==> config.mk <==
export PLATFORM = ihp-sg13g2
export DESIGN_NAME = hs_reg_slice
export DESIGN_NICKNAME = d
export VERILOG_FILES = /design/src/rtl/hs_slice_pkg.sv /design/src/rtl/hs_slice_stage.sv /design/src/rtl/hs_reg_slice.sv
export SDC_FILE = /design/constraint.sdc
export NUM_CORES = 1
export LEC_CHECK = 0
export BUFFER_PORTS_ARGS = -buffer_cell sg13g2_buf_4
export CAP_MARGIN = 20
export CORE_AREA = 20 20 138 141
export CTS_BUF_LIST = sg13g2_buf_4 sg13g2_buf_8
export DETAILED_ROUTE_END_ITERATION = 6
export DIE_AREA = 0 0 158 161
export PLACE_DENSITY = 0.66
export SYNTH_ARGS = -nofsm -noshare
export SYNTH_HDL_FRONTEND = slang
export SYNTH_SLANG_ARGS = --single-unit
==> constraint.sdc <==
create_clock -name clk_i -period 2.4 [get_ports clk_i]
set_input_delay 0.24 -clock clk_i [delete_from_list [all_inputs] [get_ports clk_i]]
set_output_delay 0.24 -clock clk_i [all_outputs]
set_load 0.005 [all_outputs]
==> src/rtl/hs_slice_pkg.sv <==
// Shared definitions for the handshake register slice: the per-stage state
// encoding and the helpers that size and fill the occupancy counter.
package hs_slice_pkg;

    // A stage holds zero, one (main) or two (main + skid) words.
    typedef enum logic [1:0] {
        ST_EMPTY = 2'd0,
        ST_ONE   = 2'd1,
        ST_TWO   = 2'd2
    } stage_state_e;

    // Bits needed to count 0..2*stages words; never narrower than one bit.
    function automatic int level_width(input int stages);
        int w;
        w = $clog2(2 * stages + 1);
        if (w < 1) begin
            w = 1;
        end
        return w;
    endfunction

    // Number of words a stage holds in a given state.
    function automatic logic [1:0] state_entries(input stage_state_e st);
        case (st)
            ST_ONE:  return 2'd1;
            ST_TWO:  return 2'd2;
            default: return 2'd0;
        endcase
    endfunction

endpackage

==> src/rtl/hs_slice_stage.sv <==
// One two-entry skid buffer. The main register drives the output; the skid
// register catches the word that arrives while the output is stalled, so the
// upstream ready can be a flop instead of a combinational copy of m_ready.
module hs_slice_stage
    import hs_slice_pkg::*;
#(
    parameter int WIDTH = 32
) (
    input  logic             clk_i,
    input  logic             rst_ni,
    input  logic             s_valid,
    output logic             s_ready,
    input  logic [WIDTH-1:0] s_data,
    output logic             m_valid,
    input  logic             m_ready,
    output logic [WIDTH-1:0] m_data,
    output logic [1:0]       entries_nx
);

    stage_state_e     state_q;
    stage_state_e     state_d;
    logic             ready_q;
    logic [WIDTH-1:0] main_q;
    logic [WIDTH-1:0] skid_q;

    logic in_xfer;
    logic out_xfer;
    logic load_main;
    logic load_skid;
    logic skid_to_main;

    assign in_xfer    = s_valid & ready_q;
    assign out_xfer   = m_valid & m_ready;
    assign s_ready    = ready_q;
    assign m_data     = main_q;
    assign entries_nx = state_entries(state_d);

    // State and registered ready; ready is low in reset and only rises on
    // the first edge after release, and otherwise tracks "not full next".
    always_ff @(posedge clk_i or negedge rst_ni) begin
        if (!rst_ni) begin
            state_q <= ST_EMPTY;
            ready_q <= 1'b0;
        end else begin
            state_q <= state_d;
            ready_q <= (state_d != ST_TWO);
        end
    end

    // Next state from which of the two ports transfer this cycle.
    always_comb begin
        state_d = state_q;
        case (state_q)
            ST_EMPTY: begin
                if (in_xfer) begin
                    state_d = ST_ONE;
                end
            end
            ST_ONE: begin
                if (in_xfer && !out_xfer) begin
                    state_d = ST_TWO;
                end else if (!in_xfer && out_xfer) begin
                    state_d = ST_EMPTY;
                end
            end
            ST_TWO: begin
                if (out_xfer) begin
                    state_d = ST_ONE;
                end
            end
            default: state_d = ST_EMPTY;
        endcase
    end

    // Output valid and the datapath load enables decoded from the state.
    always_comb begin
        m_valid      = (state_q != ST_EMPTY);
        load_main    = 1'b0;
        load_skid    = 1'b0;
        skid_to_main = 1'b0;
        case (state_q)
            ST_EMPTY: begin
                load_main = in_xfer;
            end
            ST_ONE: begin
                load_main = in_xfer & out_xfer;
                load_skid = in_xfer & ~out_xfer;
            end
            ST_TWO: begin
                skid_to_main = out_xfer;
            end
            default: begin
                load_main = 1'b0;
            end
        endcase
    end

    // Payload registers; cleared in reset so nothing stale can reappear.
    always_ff @(posedge clk_i or negedge rst_ni) begin
        if (!rst_ni) begin
            main_q <= '0;
            skid_q <= '0;
        end else begin
            if (load_main) begin
                main_q <= s_data;
            end else if (skid_to_main) begin
                main_q <= skid_q;
            end
            if (load_skid) begin
                skid_q <= s_data;
            end
        end
    end

endmodule

==> src/rtl/hs_reg_slice.sv <==
// Valid/ready register slice built from a chain of skid-buffer stages.
// STAGE=0 degenerates to wires; otherwise every stage breaks both the
// forward (valid/data) and the backward (ready) timing path.
module hs_reg_slice
    import hs_slice_pkg::*;
#(
    parameter  int WIDTH = 32,
    parameter  int STAGE = 1,
    localparam int LW    = level_width(STAGE)
) (
    input  logic             clk_i,
    input  logic             rst_ni,
    input  logic             s_valid,
    output logic             s_ready,
    input  logic [WIDTH-1:0] s_data,
    output logic             m_valid,
    input  logic             m_ready,
    output logic [WIDTH-1:0] m_data,
    output logic [LW-1:0]    level
);

    if (STAGE == 0) begin : g_bypass

        assign m_valid = s_valid;
        assign m_data  = s_data;
        assign s_ready = m_ready;
        assign level   = '0;

    end else begin : g_chain

        logic             vld [0:STAGE];
        logic             rdy [0:STAGE];
        logic [WIDTH-1:0] dat [0:STAGE];
        logic [1:0]       entries_nx [0:STAGE-1];
        logic [LW-1:0]    level_d;
        logic [LW-1:0]    level_q;

        assign vld[0]     = s_valid;
        assign dat[0]     = s_data;
        assign s_ready    = rdy[0];
        assign m_valid    = vld[STAGE];
        assign m_data     = dat[STAGE];
        assign rdy[STAGE] = m_ready;
        assign level      = level_q;

        for (genvar k = 0; k < STAGE; k++) begin : g_stage
            hs_slice_stage #(
                .WIDTH (WIDTH)
            ) u_stage (
                .clk_i      (clk_i),
                .rst_ni     (rst_ni),
                .s_valid    (vld[k]),
                .s_ready    (rdy[k]),
                .s_data     (dat[k]),
                .m_valid    (vld[k+1]),
                .m_ready    (rdy[k+1]),
                .m_data     (dat[k+1]),
                .entries_nx (entries_nx[k])
            );
        end

        // Sum of every stage's occupancy after this edge; bounded by 2*STAGE.
        always_comb begin
            level_d = '0;
            for (int k = 0; k < STAGE; k++) begin
                level_d = level_d + LW'(entries_nx[k]);
            end
        end

        // Registered occupancy so level lines up with the stage states.
        always_ff @(posedge clk_i or negedge rst_ni) begin
            if (!rst_ni) begin
                level_q <= '0;
            end else begin
                level_q <= level_d;
            end
        end

    end

endmodule
==> out/results.ini <==
[timing]
setup_ws_ps=877
min_period_over_period_pct=63.5
drv_fanout=1
setup_viol=0
hold_violations=0
finalClockSkew_ps=2.77
rsz0062_at_grt=false
maxSlewViolCount=0
slew_headroom_pct=86.6
timing.hold.ws_ps=100
layout_min_cycle_time_ps=1520
clock.fmax_ghz=0.656
tightestPinTransition_ps=335
setup-tns-final_ps=0

[critical_path]
r2r-end=g_chain.g_stage[0].u_stage.skid_q[8]
path_class=reg -> reg
timing.rr.start=level[1]
r2r_slack_ps=880
worst-path-max-fanout=8
ff2ff_path_depth=5
cpMostUsedCell=buf_1
cp_slowest_cell=nor3_2
cp_cell_sequence=nand3b_1 > nor3_2 > buf_1 > buf_1 > mux2_1
cp.arrival_ps=1740
crit_required_ps=2610
cp-end-kind=register
critPathLaunchType=register
max_stage_delay_ps=270

[hold_path]
min_to=g_chain.g_stage[0].u_stage.m_data[20]
hp-start=s_data[20]
whs_path_depth=2
hold_class=in -> reg

[grt]
grt_pass1_vias=2100
grt_max_degree=17
track_usage_pct=5.28
antenna_found_initial=0
grt_pass1_wl_um=14700
grt_overflow=0

[yosys]
netlist_area_um2=5400
post_synth_mux_area_share_pct=32.6
synth_area_leaders=dfrbpq_1 61%, mux2_1 32%, buf_8 3.1%, buf_4 0.81%, mux2_2 0.74%
yosysMostFrequentCell=mux2_1
synth_comb_area_leader=multiplexers
avgSynthCellArea_um2=28.4
synth.top_cell.area_share_pct=60.7
synth_warnings=1
synthCells=190
yosys.area.top_type=dfrbpq_1
ys.flop_type=dfrbpq_1
yosysSeqAreaShare_pct=60.7
synth_nets=226
synth_commonest_cells=95 x mux2_1, 67 x dfrbpq_1, 7 x buf_8, 3 x buf_4, 3 x nand2_1
synth_cell_type_count=17
synth_compound_area_share_pct=0.403
ys_ff_latch=67
synth_xor_area_share_pct=0
yosys.area_share.simple_pct=2.01

[finish]
n_fill_cell=745
multiInputGateArea_um2=1890
regArea_um2=3280
nNetsFinal=333
fin_area_um2=6890
finish.utilization_pct=50.0
antenna_cells=0
drive_gt1_share_pct=30.5
areaGrowthSynthToFinish_pct=27.5

[cts]
ctsHtreeMaxLevel=4
numCtsBuffers=17
tritoncts=built
cts_setup_buffers=0
clock_sinks=67
clockBufferDepth=2
clk_latency_ps=330
cts-root-buf=buf_4
postCtsHoldBufs=0
cts.clk_slew.worst_paths_ps=30
post_cts_resized=0

[routing]
routedWlPerCell_um=30.2
first_pass_iters=3
drtIter0Drc=60
final_antenna_net_count=0
vias=1756
wl_um=9310
post_drt_via_cell_ratio=5.70
drcViolationCount=0

[floorplanning]
tap_cells=0
rows=31
start_util_pct=39.2
die-area_um2=25400
core_um2=13800
die_w_um=158
ios=72
dieHeight_um=161

[pwr]
ir_drop_uv=6090
p_leak_uw=0.488
power.density_nw_per_um2=641

[outcome]
outcome=finished with violations
violations=max-fanout violations

[placement]
port_buffers=71
gp_congestion=0.507
dpl-instance-area_um2=6420
dp_slack_ps=791
hpwl_um=7300

[job]
maxCapViolCount=0

[layout make-up]
cell class,count,area share [%]
Sequential cell,67,47.7
Multi-Input combinational cell,110,27.5
Timing Repair Buffer,99,18.0
Clock buffer,17,5.69
Clock inverter,13,1.03
Inverter,2,0.158
[metrics by stage]
step | total power (µW) | std cells
floorplan | 3100 | 190
global placement | 3600 | 278
detailed placement | 3620 | 278
CTS | 4480 | 308
global route | 4630 | 308
finish | 4410 | 308
[registers in the layout (all words and copies together), names as in the netlist]
name / flops
g_chain.g_stage.u_stage.m_data: 32
g_chain.g_stage.u_stage.skid_q: 32
g_chain.g_stage.u_stage.s_ready: 1
g_chain.g_stage.u_stage.state_q: 1
level: 1
[worst max-delay path by stage]
stage,cells past startpoint,end,start,slack (ps)
5_1_grt,5,g_chain.g_stage[0].u_stage.skid_q[18],level[1],720
3_5_place_dp,6,g_chain.g_stage[0].u_stage.skid_q[18],s_valid,790
2_1_floorplan,4,g_chain.g_stage[0].u_stage.m_data[10],s_valid,1430
3_3_place_gp,6,g_chain.g_stage[0].u_stage.skid_q[18],s_valid,870
4_1_cts,5,g_chain.g_stage[0].u_stage.skid_q[8],level[1],860
6_report,5,g_chain.g_stage[0].u_stage.skid_q[8],level[1],880
[power by group]
group	internal, µW	switching, µW	total (µW)
combinational	805	318	1120
clock	518	315	833
sequential	2260	195	2450
[placed cells by master, fill, tap and decap left out]
cell      count
dfrbpq_1     67
a21oi_1       1
nor2_1        1
mux2_2        2
a21o_1        1
or2_1         1
nor2b_1       1
nor3_2        1
nor2_2        1
buf_1        26
inv_1        15
nand2_1       3
buf_4        72
nand3b_1      2
buf_8        16
mux2_1       95
nor3_1        1
buf_2         2
[logic make-up (layout without fill, tap and decap cells)]
group / count (synthesis) / count (layout)
simple gates: 11 / 11
flops: 67 / 67
compound gates: 2 / 2
buf+inv: 13 / 131
mux: 97 / 97
[layer usage]
| layer | track usage (%) | up-vias | wire, µm |
|---|---|---|---|
| Metal5 | 0 | - | 0 |
| Metal4 | 0 | 0 | 0 |
| Metal3 | 8.32 | 0 | 4080 |
| Metal2 | 13.3 | 792 | 5230 |
| Metal1 | - | 964 | - |
[critical path: cells and delay by family, from the launching register on]
family,cells,cell delay (ps)
muxes,1,210
DFF,1,210
buffers and inverters,2,510
and+or+nand+nor,2,470
Power figures use the tool's default switching activity.
